==> src/rtl/clock_pkg.sv <==
// Shared state encoding, default moduli and field widths for the time-of-day set controller.
// Alarm states are only reachable when CLOCK_ALARM_EN is defined.
package clock_pkg;

    localparam int SEC_MOD_DEF  = 20;
    localparam int MIN_MOD_DEF  = 10;
    localparam int HOUR_MOD_DEF = 5;

    localparam int SEC_W  = 5;
    localparam int MIN_W  = 4;
    localparam int HOUR_W = 3;

    typedef enum logic [2:0] {
        RUN    = 3'd0,
        SET_H  = 3'd1,
        SET_M  = 3'd2,
        SET_S  = 3'd3,
        SET_AH = 3'd4,
        SET_AM = 3'd5
    } state_t;

    // One-hot {hour,min,sec} highlight for the field being edited.
    function automatic logic [2:0] field_of(input state_t st);
        case (st)
            SET_H, SET_AH: return 3'b100;
            SET_M, SET_AM: return 3'b010;
            SET_S:         return 3'b001;
            default:       return 3'b000;
        endcase
    endfunction

endpackage

==> src/rtl/mod_field.sv <==
// Single modulo-MOD time field: advances with carry-out, or is nudged up/down without carry.
// Used for hour/min/sec and, with CLOCK_ALARM_EN, for the alarm fields.
module mod_field
    import clock_pkg::*;
#(
    parameter int MOD = 10,
    parameter int W   = 4
) (
    input  logic         clk,
    input  logic         rst,
    input  logic         adv,
    input  logic         inc,
    input  logic         dec,
    output logic [W-1:0] value,
    output logic         carry_out
);

    localparam logic [W-1:0] TOP = W'(MOD - 1);

    assign carry_out = adv && (value == TOP);

    // inc and dec together cancel; adv and inc/dec are never asserted together by the controller.
    always_ff @(posedge clk or posedge rst) begin
        if (rst) begin
            value <= '0;
        end else if (adv || (inc && !dec)) begin
            value <= (value == TOP) ? '0 : value + W'(1);
        end else if (dec && !inc) begin
            value <= (value == '0) ? TOP : value - W'(1);
        end
    end

endmodule

==> src/rtl/clock_set_ctrl.sv <==
// Run/set controller owning the hour/min/sec counter chain, with button-driven field editing.
// Define CLOCK_ALARM_EN to add alarm registers, the SET_AH/SET_AM states and the alarm_hit pulse.
module clock_set_ctrl
    import clock_pkg::*;
#(
    parameter int SEC_MOD   = SEC_MOD_DEF,
    parameter int MIN_MOD   = MIN_MOD_DEF,
    parameter int HOUR_MOD  = HOUR_MOD_DEF,
    parameter int BLINK_DIV = 4
) (
    input  logic              clk,
    input  logic              rst,
    input  logic              tick,
    input  logic              btn_mode,
    input  logic              btn_inc,
    input  logic              btn_dec,
    output logic [HOUR_W-1:0] hour,
    output logic [MIN_W-1:0]  min,
    output logic [SEC_W-1:0]  sec,
    output logic [2:0]        field_sel,
    output logic              blink,
    output logic              alarm_hit
);

    localparam int BW = (BLINK_DIV > 1) ? $clog2(BLINK_DIV) : 1;
    localparam logic [BW-1:0] BLINK_LAST = BW'(BLINK_DIV - 1);

    state_t            state;
    state_t            nxt;
    logic              mode_q, inc_q, dec_q;
    logic              mode_ev, inc_ev, dec_ev;
    logic              running, edit_ok, adjust;
    logic [BW-1:0]     blink_cnt;
    logic [HOUR_W-1:0] hour_t;
    logic [MIN_W-1:0]  min_t;
    logic [SEC_W-1:0]  sec_t;
    logic              sec_carry, min_carry, hour_carry;
    logic              carry_unused;

    assign mode_ev = btn_mode & ~mode_q;
    assign inc_ev  = btn_inc  & ~inc_q;
    assign dec_ev  = btn_dec  & ~dec_q;

    assign running = (state == RUN);
    // A mode event always wins over a same-cycle inc/dec.
    assign edit_ok = !running && !mode_ev;
    assign adjust  = edit_ok && (inc_ev ^ dec_ev);

    always_ff @(posedge clk or posedge rst) begin
        if (rst) begin
            mode_q <= 1'b0;
            inc_q  <= 1'b0;
            dec_q  <= 1'b0;
        end else begin
            mode_q <= btn_mode;
            inc_q  <= btn_inc;
            dec_q  <= btn_dec;
        end
    end

    always_comb begin
        nxt = state;
        if (mode_ev) begin
            case (state)
                RUN:    nxt = SET_H;
                SET_H:  nxt = SET_M;
                SET_M:  nxt = SET_S;
`ifdef CLOCK_ALARM_EN
                SET_S:  nxt = SET_AH;
                SET_AH: nxt = SET_AM;
                SET_AM: nxt = RUN;
`else
                SET_S:  nxt = RUN;
                SET_AH: nxt = RUN;
                SET_AM: nxt = RUN;
`endif
                default: nxt = RUN;
            endcase
        end
    end

    // Blink restarts visible after every edit and is parked low whenever the clock runs.
    always_ff @(posedge clk or posedge rst) begin
        if (rst) begin
            state     <= RUN;
            field_sel <= 3'b000;
            blink     <= 1'b0;
            blink_cnt <= '0;
        end else begin
            state     <= nxt;
            field_sel <= field_of(nxt);
            if (nxt == RUN) begin
                blink     <= 1'b0;
                blink_cnt <= '0;
            end else if (adjust) begin
                blink     <= 1'b1;
                blink_cnt <= '0;
            end else if (!running) begin
                if (blink_cnt == BLINK_LAST) begin
                    blink_cnt <= '0;
                    blink     <= ~blink;
                end else begin
                    blink_cnt <= blink_cnt + BW'(1);
                end
            end
        end
    end

    mod_field #(.MOD(SEC_MOD), .W(SEC_W)) u_sec (
        .clk(clk), .rst(rst), .adv(running && tick),
        .inc(edit_ok && inc_ev && state == SET_S),
        .dec(edit_ok && dec_ev && state == SET_S),
        .value(sec_t), .carry_out(sec_carry)
    );

    mod_field #(.MOD(MIN_MOD), .W(MIN_W)) u_min (
        .clk(clk), .rst(rst), .adv(sec_carry),
        .inc(edit_ok && inc_ev && state == SET_M),
        .dec(edit_ok && dec_ev && state == SET_M),
        .value(min_t), .carry_out(min_carry)
    );

    mod_field #(.MOD(HOUR_MOD), .W(HOUR_W)) u_hour (
        .clk(clk), .rst(rst), .adv(min_carry),
        .inc(edit_ok && inc_ev && state == SET_H),
        .dec(edit_ok && dec_ev && state == SET_H),
        .value(hour_t), .carry_out(hour_carry)
    );

    assign sec = sec_t;

`ifdef CLOCK_ALARM_EN
    logic [HOUR_W-1:0] alarm_h;
    logic [MIN_W-1:0]  alarm_m;
    logic [HOUR_W-1:0] hour_next;
    logic [MIN_W-1:0]  min_next;
    logic              ah_carry, am_carry;
    logic              show_alarm;

    mod_field #(.MOD(HOUR_MOD), .W(HOUR_W)) u_alarm_h (
        .clk(clk), .rst(rst), .adv(1'b0),
        .inc(edit_ok && inc_ev && state == SET_AH),
        .dec(edit_ok && dec_ev && state == SET_AH),
        .value(alarm_h), .carry_out(ah_carry)
    );

    mod_field #(.MOD(MIN_MOD), .W(MIN_W)) u_alarm_m (
        .clk(clk), .rst(rst), .adv(1'b0),
        .inc(edit_ok && inc_ev && state == SET_AM),
        .dec(edit_ok && dec_ev && state == SET_AM),
        .value(alarm_m), .carry_out(am_carry)
    );

    assign carry_unused = ah_carry ^ am_carry;
    assign show_alarm   = (state == SET_AH) || (state == SET_AM);
    assign hour         = show_alarm ? alarm_h : hour_t;
    assign min          = show_alarm ? alarm_m : min_t;

    // The time this tick lands on; only meaningful when sec_carry is set.
    assign min_next  = min_carry ? '0 : min_t + MIN_W'(1);
    assign hour_next = hour_carry ? '0 : (min_carry ? hour_t + HOUR_W'(1) : hour_t);

    always_ff @(posedge clk or posedge rst) begin
        if (rst) begin
            alarm_hit <= 1'b0;
        end else begin
            alarm_hit <= sec_carry && (min_next == alarm_m) && (hour_next == alarm_h);
        end
    end
`else
    assign carry_unused = hour_carry;
    assign hour         = hour_t;
    assign min          = min_t;
    assign alarm_hit    = 1'b0;
`endif

endmodule
==> config.mk <==
export PLATFORM = asap7
export DESIGN_NAME = clock_set_ctrl
export DESIGN_NICKNAME = d
export VERILOG_FILES = /design/src/rtl/clock_pkg.sv /design/src/rtl/mod_field.sv /design/src/rtl/clock_set_ctrl.sv
export SDC_FILE = /design/constraint.sdc
export NUM_CORES = 1
export LEC_CHECK = 0
export BUFFER_PORTS_ARGS = -buffer_cell BUFx2_ASAP7_75t_R
export CAP_MARGIN = 20
export CORE_AREA = 1 1 8.9 6.8
export CORNER = BC
export DETAILED_ROUTE_END_ITERATION = 6
export DIE_AREA = 0 0 9.9 7.8
export MAX_ROUTING_LAYER = M5
export PLACE_DENSITY = 0.81
export SYNTH_ARGS = -nofsm -noshare
export SYNTH_HDL_FRONTEND = slang
export SYNTH_SLANG_ARGS = --single-unit
==> constraint.sdc <==
# times in ps, capacitances in fF
create_clock -name clk -period 650 [get_ports clk]
set_input_delay 65 -clock clk [delete_from_list [all_inputs] [get_ports clk]]
set_output_delay 65 -clock clk [all_outputs]
set_load 2 [all_outputs]
==> reports/metrics.csv, run 1 <==
metric;value;unit
postCtsHoldBufs;0;
grt_max_degree;25;
track_usage;8.73;%
relSlewSlack;53.7;%
status;finished, final reports clean;
fp.dieArea;77.2;um2
cts_tree;done;
path_clk_slew;28;ps
skew;2.78;ps
ys_types;34;
syn_area_per_cell;0.136;um2
die_h;7.80;um
drt-m2-wl;172;um
cp-end-kind;flop;
gp_congestion;0.590;
yosysWarnings;1;
syn-cell-area;25.0;um2
ctsResizeCount;0;
netlist_instances;184;
first_pass_iters;2;
power.total;0.315;mW
grt_pass1_vias;1537;
setup_viol;0;
wl_m3;190;um
via_count;1748;
dp_hpwl;307;um
synth.most_common_cell;DFFASRHQNx1;
wirelength;407;um
cts_buffers;3;
critPathMaxStageDelay;72;ps
crit_chain;AND4x2, AND5x2, AO31x2, AND5x1, OA21x2, OR3x2;
n_antenna_cell;0;
dpl.cell_count;256;
start_util;56.4;%
htreeDepth;1;
holdWs;26.4;ps
die_x;9.90;um
fp-row-count;21;
post-cts-setup-buffers;0;
timing.final.crit_share;37.9;%
port-buffer-count;21;
peakVddDrop;3.22;mV
crit_slowest_cell;DFFASRHQNx1;
worst_slew_pin_slew;148;ps
avgViaCountPerCell;6.72;
synth_top_area_share;36.3;%
start_kind;flop;
max-cap-violations;0;
fin_nets;225;
synth.area.top_cells;DFFASRHQNx1 (36%), XNOR2x2 (6.4%), AO21x1 (5.6%), OA21x2 (5.3%), OAI21x1 (3.7%);
criticalPathCategory;flop to flop;
core_area;44.4;um2
cp.arrival;271;ps
clk_path_buf_depth;2;
holdCritPathClass;input pin to flop;
synth_seq_cells;24;
power.leakage;14.7;nW
instances_no_fill;260;
cp.required;675;ps
dpl_cell_area;27.3;um2
drtIter0Drc;44;
nFillCells;254;
drive_gt1_share;34.4;%
drcViolationCount;0;
power.density;11400;mW/mm2
hold_viol;0;
syn_to_final_growth;10.5;%
wl_per_cell;1.57;um
period_needed;246;ps
fin_setup_tns;0;ps
root_buffer;BUFx2;
clock_latency;36;ps
fmax;4.06;GHz
ios;23;
slew_viol_final;0;
async_reset_ff_share;100;%
clock_sinks;24;
ant_nets;0;
worst-path-max-fanout;12;
synth.largest_area_cell;DFFASRHQNx1;
seq_area_frac_synth;36.3;%
rsz0062_at_grt;false;
synth_common_cells;DFFASRHQNx1 (24), INVx1 (20), AO21x1 (16);
grt_overflow_total;0;
grt_pass1_wl;686;um
wl_m4;33;um
postLayoutCellArea;27.7;um2
synthFlopType;DFFASRHQNx1;
==> flip-flops by register name (all words and copies together) (netlist names) <==
| register | flops |
|---|---|
| state | 3 |
| field_sel | 3 |
| dec_q | 1 |
| blink | 1 |
| u_sec.value | 5 |
| mode_q | 1 |
| inc_q | 1 |
| u_min.value | 4 |
| blink_cnt | 2 |
| u_hour.value | 3 |
==> kinds of logic after synthesis <==
logic type	share of synthesized area, %
xor+xnor	7.69
buf+inv	9.84
flops	36.3
compound gates	24.0
other cells	0.349
simple gates	21.8
==> layout by cell type, fill, tap and decap left out, types with 3 or more instances in the layout <==
master	Yosys	layout
AND2x2	10	10
AND3x1	4	4
AND4x1	7	7
AND4x2	3	3
AND5x1	4	4
AO21x1	16	16
AO32x1	4	4
AOI21x1	7	7
BUFx2	5	24
DFFASRHQNx1	24	24
INVx1	20	20
NAND2x1	10	10
NOR2x1	6	6
OA211x2	5	5
OA21x2	13	13
OAI21x1	8	8
OR4x1	4	4
TIEHIx1	1	24
XNOR2x2	10	10
==> worst paths after layout <==
kind / start / endpoint / slack (ps) / depth (start not counted)
max: state[2] / u_min.value[2] / 404 / 6
min: btn_dec / dec_q / 26 / 1
max reg2reg: state[2] / u_min.value[2] / 404 / 6
min reg2reg: blink_cnt[1] / blink_cnt[1] / 50 / 2
max in group asynchronous: rst / mode_q / 564 / 2
min in group asynchronous: rst / u_hour.value[2] / 60 / 2
==> through the flow <==
step | utilization (%) | setup slack (ps)
global placement | 61.4 | 407
finish | 62.3 | 404
detailed placement | 61.4 | 407
global route | 62.3 | 396
CTS | 62.3 | 405
floorplan | - | 423
==> cell type report <==
type	instances	area, um2	share of cell area [%]
Clock buffer	4	0.394	1.42
Inverter	21	0.933	3.37
Multi-Input combinational cell	123	13.4	48.4
Sequential cell	24	9.10	32.9
Tap cell	42	1.22	4.43
Tie cell	25	1.09	3.95
Timing Repair Buffer	21	1.53	5.54
==> worst max-delay path, delay by kind of cell, from the launching register on <==
family          cells  cell delay (ps)
simple gates        4              118
compound gates      2               44
flops               1               72
==> report_power, final <==
group / switching (mW) / internal [mW] / leakage [nW]
logic: 0.0771 / 0.0892 / 11.6
clock network: 0.0164 / 0.0132 / 0.283
registers: 0.0397 / 0.0795 / 2.78
==> layer usage <==
| layer | vias to the layer above | GRT usage (%) | part of all wire, % |
|---|---|---|---|
| M1 | 683 | - | - |
| M2 | 948 | 16.7 | 42 |
| M3 | 102 | 12.4 | 47 |
| M4 | 15 | 2.03 | 8.1 |
| M5 | 0 | 1.49 | 2.7 |
| M6 | 0 | - | 0 |
| M7 | - | - | 0 |
(Power assumes the default switching activity.)
==> run 2: changes to the inputs <==
Settings changed: ABC_AREA from default to 1, CORE_AREA 1 1 8.9 6.8 to 1 1 9.8 7.4, DIE_AREA 0 0 9.9 7.8 to 0 0 10.8 8.4, PLACE_DENSITY 0.81 to 0.77.
Clock period 650 ps to 200 ps, I/O delays scaled along.
==> reports/metrics.csv, run 2 <==
metric;value;unit
grt_max_degree;25;
setup_viol;0;
skew;4.09;ps
layout_commonest_cell;INVx1;
fmax;5.11;GHz
grt_pass1_vias;1804;
rsz0062_at_grt;true;
avgViaCountPerCell;5.76;
reg2reg_depth;8;
setup.worst_path.end;u_sec.value[2];
hold_path.startpoint;btn_inc;
worst-path-max-fanout;8;
synth.largest_area_cell;DFFASRHQNx1;
cts_tree;done;
fin_nets;300;
final_cell_mix;INVx1 (34), BUFx2 (30), NOR2x1 (27);
crit_chain;NAND2x2, OAI21x1, INVx2, AND2x4, AOI21x1, INVx1, OAI21x1, OAI21x1;
switching_share;45.3;%
max-cap-violations;0;
cp-startpoint;state[2];
netlist_instances;221;
cp.arrival;219;ps
syn_area_per_cell;0.126;um2
ys_types;30;
r2r-end;u_sec.value[2];
largest_register_ffs;5;
synth_common_cells;INVx1 (35), NOR2x1 (28), NAND2x1 (26);
syn-cell-area;28.0;um2
crit_top_cell;OAI21x1;
peakVddDrop;13.2;mV
yosysWarnings;1;
internal-power;0.714;mW
via_count;1953;
synth_top_area_share;32.6;%
synth_seq_cells;24;
gp_congestion;0.569;
comb_power_share;68.0;%
power.total;1.30;mW
cts_buffers;3;
core_area;54.3;um2
dp_hpwl;377;um
reg_top3;u_sec.value: 5 flops, u_min.value: 4 flops;
drt-m2-wl;205;um
cp-end-kind;flop;
synth.most_common_cell;INVx1;
start_kind;flop;
fin_setup_tns;0;ps
clk_path_buf_depth;2;
synthFlopType;DFFASRHQNx1;
status;finished, final reports clean;
ios;23;
ant_nets;0;
root_buffer;BUFx2;
async_reset_ff_share;100;%
syn_to_final_growth;22.7;%
dp_slack;3.65;ps
reg2reg_setup_slack;4;ps
instances_no_fill;339;
wl_m3;204;um
holdWs;4.19;ps
die_x;10.8;um
wirelength;454;um
die_h;8.40;um
crit_slowest_cell;DFFASRHQNx1;
wl_m4;36;um
clock_latency;37;ps
power.leakage;19.2;nW
critPathMaxStageDelay;60;ps
timing.final.crit_share;97.9;%
htreeDepth;1;
first_pass_iters;2;
start_util;51.4;%
holdCritPathClass;input pin to flop;
path_clk_slew;31;ps
p_clk_share;7.5;%
fp.dieArea;90.7;um2
r2r-start;state[2];
grt_pass1_wl;770;um
drcViolationCount;0;
grt_overflow_total;0;
power.density;38000;mW/mm2
criticalPathCategory;flop to flop;
slew_viol_final;0;
seq_power_share;24.5;%
dpl.cell_count;325;
seq_area_frac_synth;32.6;%
wl_per_cell;1.34;um
clock_sinks;24;
cp.required;223;ps
port-buffer-count;21;
synth.area.top_cells;DFFASRHQNx1 (33%), NOR2x1 (8.8%), NAND2x1 (8.1%), AOI21x1 (7.9%), OAI21x1 (5.8%);
power_switching;0.590;mW
drive_gt1_share;32.4;%
hold_viol;0;
regMostFlops;u_sec.value;
n_antenna_cell;0;
fp-row-count;23;
relSlewSlack;51.7;%
setup_slack;4.30;ps
worst_slew_pin_slew;155;ps
period_needed;196;ps
track_usage;8.61;%
drtIter0Drc;18;
[run 2: cell count changes in the layout (fill, tap and decap cells not counted), moves of 7 or more]
cell | previous run | this run
NAND3x1 | 0 | 7
AO21x1 | 16 | 6
INVx1 | 20 | 34
XOR2x2 | 2 | 10
XNOR2x2 | 10 | 1
AOI21x1 | 7 | 19
BUFx3 | 0 | 22
OA21x2 | 13 | 1
NAND2x1 | 10 | 26
NOR2x1 | 6 | 27
[run 2: final cells by class]
cell class | instances | area (um2)
tie | 25 | 1.09
timing repair buffer | 50 | 4.04
multi-input combinational | 151 | 16.5
tap | 46 | 1.34
fill | 316 | 20.0
inverter | 39 | 1.79
sequential | 24 | 9.10
clock buffer | 4 | 0.394
[run 2: per-layer routing]
layer	up-vias	global-route usage, %	share of wire, %
M2	1059	16.9	45
M3	82	12.2	45
M6	0	-	0
M5	0	1.06	1.5
M1	801	-	-
M4	11	2.10	7.9
M7	-	-	0
[run 2: metrics by stage]
step,cell area [um2],util (%)
after floorplan,29.0,-
after global placement,33.0,60.8
after detailed placement,33.0,60.8
after CTS,34.0,62.5
after global routing,34.3,63.1
final,34.3,63.1
[run 2: repair_timing]
item	4_1_cts	5_1_grt
gates resized for setup	0	2
hold buffers	6	0
setup endpoints to repair	3	10
setup buffers	1	3
hold endpoints to repair	3	0
pin swaps	0	1
[run 2: critical path, delay by kind of cell (launching register included)]
kind / cells / cell delay (ps)
AND/OR/NAND/NOR: 2 / 35
flip-flops: 1 / 60
AO/OA/AOI/OAI: 4 / 56
buffers and inverters: 2 / 29
[run 2: logic make-up (layout without fill, tap and decap cells)]
group,Yosys count,count (layout),synth area share [%]
compound gates,42,42,16.9
flops,24,24,32.6
other cells,2,25,0.313
simple gates,97,97,35.1
buf+inv,44,93,8.19
xor+xnor,12,12,6.94
[run 2: power by group through the flow]
stage               combinational, mW  clock (mW)  sequential (mW)
global route                    0.927       0.104            0.323
global placement                0.871           0            0.324
finish                          0.887      0.0979            0.319
detailed placement              0.876           0            0.325
floorplan                       0.712           0            0.323
CTS                             0.884       0.100            0.319
[run 2: worst min-delay path by stage]
| stage | end | slack (ps) | depth (start not counted) |
|---|---|---|---|
| after global placement | dec_q | 22 | 1 |
| after floorplan | dec_q | 10 | 0 |
| final | inc_q | 4 | 3 |
| after CTS | dec_q | 3 | 3 |
| after detailed placement | dec_q | 23 | 1 |
| after global routing | dec_q | 3 | 3 |
==> run 3: changes to the inputs <==
Settings changed: CORE_AREA 1 1 9.8 7.4 to 1 1 9.4 7.1, DIE_AREA 0 0 10.8 8.4 to 0 0 10.4 8.1, PLACE_DENSITY 0.77 to 0.81.
Clock period 200 ps to 220 ps, I/O delays scaled along.
==> reports/metrics.csv, run 3 (same netlist as run 2, synthesis figures left out) <==
metric;value;unit
reg2reg_setup_slack;7;ps
fp-row-count;22;
clk_path_buf_depth;2;
multi_input_area;16.5;um2
switching_share;46.6;%
ant_nets;0;
wl_per_cell;1.36;um
drcViolationCount;0;
die_h;8.10;um
grt_pass1_wl;763;um
skew;3.21;ps
seqCellArea;9.10;um2
ios;23;
timing.final.crit_share;96.9;%
holdWs;7.04;ps
min_path_cells;3;
drive_gt1_share;27.8;%
relSlewSlack;53.1;%
cts_buffers;3;
grt_pass1_vias;1756;
regMostFlops;u_sec.value;
peakVddDrop;11.2;mV
largest_register_ffs;5;
setup_viol;0;
criticalPathCategory;flop to flop;
slew_viol_final;0;
grt_max_degree;25;
clock_sinks;24;
cp.arrival;239;ps
final_cell_mix;INVx1 (35), BUFx2 (30), NOR2x1 (28);
r2r-start;state[2];
max-cap-violations;0;
wirelength;435;um
status;finished, final reports clean;
worst_slew_pin_slew;150;ps
layout_commonest_cell;INVx1;
syn_to_final_growth;16.7;%
grt_overflow_total;0;
via_count;1860;
worst-path-max-fanout;8;
hold_path.startpoint;btn_dec;
final_core_util;65.6;%
power.density;34500;mW/mm2
power.total;1.13;mW
gp_congestion;0.626;
reg2reg_depth;8;
start_kind;flop;
avgViaCountPerCell;5.79;
r2r-end;u_sec.value[2];
root_buffer;BUFx2;
fmax;4.69;GHz
clock_latency;36;ps
power.leakage;17.4;nW
min_to;dec_q;
cts_tree;done;
htreeDepth;1;
start_util;56.2;%
seq_power_share;25.8;%
drtIter0Drc;12;
path_clk_slew;29;ps
reg_top3;u_sec.value: 5 flops, u_min.value: 4 flops;
die_x;10.4;um
core_area;49.7;um2
p_clk_share;5.9;%
hold_viol;0;
fin_setup_tns;0;ps
track_usage;8.83;%
post-cts-setup-buffers;0;
rsz0062_at_grt;false;
nFillCells;283;
holdCritPathClass;input pin to flop;
comb_power_share;68.2;%
fp.dieArea;84.2;um2
cp.required;245;ps
cp-end-kind;flop;
dpl.cell_count;312;
port-buffer-count;21;
postCtsHoldBufs;6;
dp_hpwl;358;um
fin_nets;285;
power_switching;0.524;mW
internal-power;0.601;mW
first_pass_iters;4;
ctsResizeCount;0;
period_needed;213;ps
n_antenna_cell;0;
instances_no_fill;321;
run 3: cell count changes in the layout (fill, tap and decap cells not counted):
cell / previous run / this run
INVx2: 4 / 3
NOR2x1: 27 / 28
BUFx3: 22 / 8
BUFx8: 1 / 0
BUFx6f: 1 / 0
NOR2x2: 4 / 3
INVx1: 34 / 35
run 3: how the worst max path moves through the flow:
stage                        start        endpoint  slack (ps)  cells past startpoint
floorplan           u_sec.value[0]  u_min.value[3]          25                      8
global placement          state[2]  u_sec.value[2]          17                      8
detailed placement        state[2]  u_sec.value[2]          10                      8
CTS                       state[2]  u_sec.value[2]           8                      8
global route              state[2]  u_sec.value[2]         0.6                      8
finish                    state[2]  u_sec.value[2]           7                      8
run 3: cell type report:
class,instances,area share (%)
sequential,24,27.9
tap,44,3.93
timing repair buffer,35,8.18
tie,25,3.35
inverter,39,5.45
clock buffer,3,0.671
multi-input combinational,151,50.5
run 3: power by group through the flow:
stage	Combinational [mW]	Clock (mW)	Sequential, mW
finish	0.768	0.0669	0.290
global placement	0.766	0	0.295
CTS	0.773	0.0693	0.291
global route	0.803	0.0715	0.294
floorplan	0.648	0	0.294
detailed placement	0.769	0	0.295
run 3: critical path, cell delays in order, from the launching register on:
cell         delay (ps)
DFFASRHQNx1          65
NAND2x2              28
OAI21x1              18
INVx2                11
AND2x4               17
AOI21x1              21
INVx1                19
OAI21x1              11
OAI21x1               9
run 3: per-layer routing:
metal	routed length (um)	GRT usage, %	vias to the layer above
M7	0	-	-
M6	0	-	0
M5	6	1.10	0
M4	41	1.99	15
M3	198	12.5	93
M2	189	17.5	981
M1	-	-	771
run 3: per-stage QoR:
step                cell area, um2  setup WS, ps
CTS                           32.6          8.01
global placement              32.0          16.7
detailed placement            32.0          10.5
global route                  32.6         0.624
floorplan                     29.0          25.3
finish                        32.6          6.79
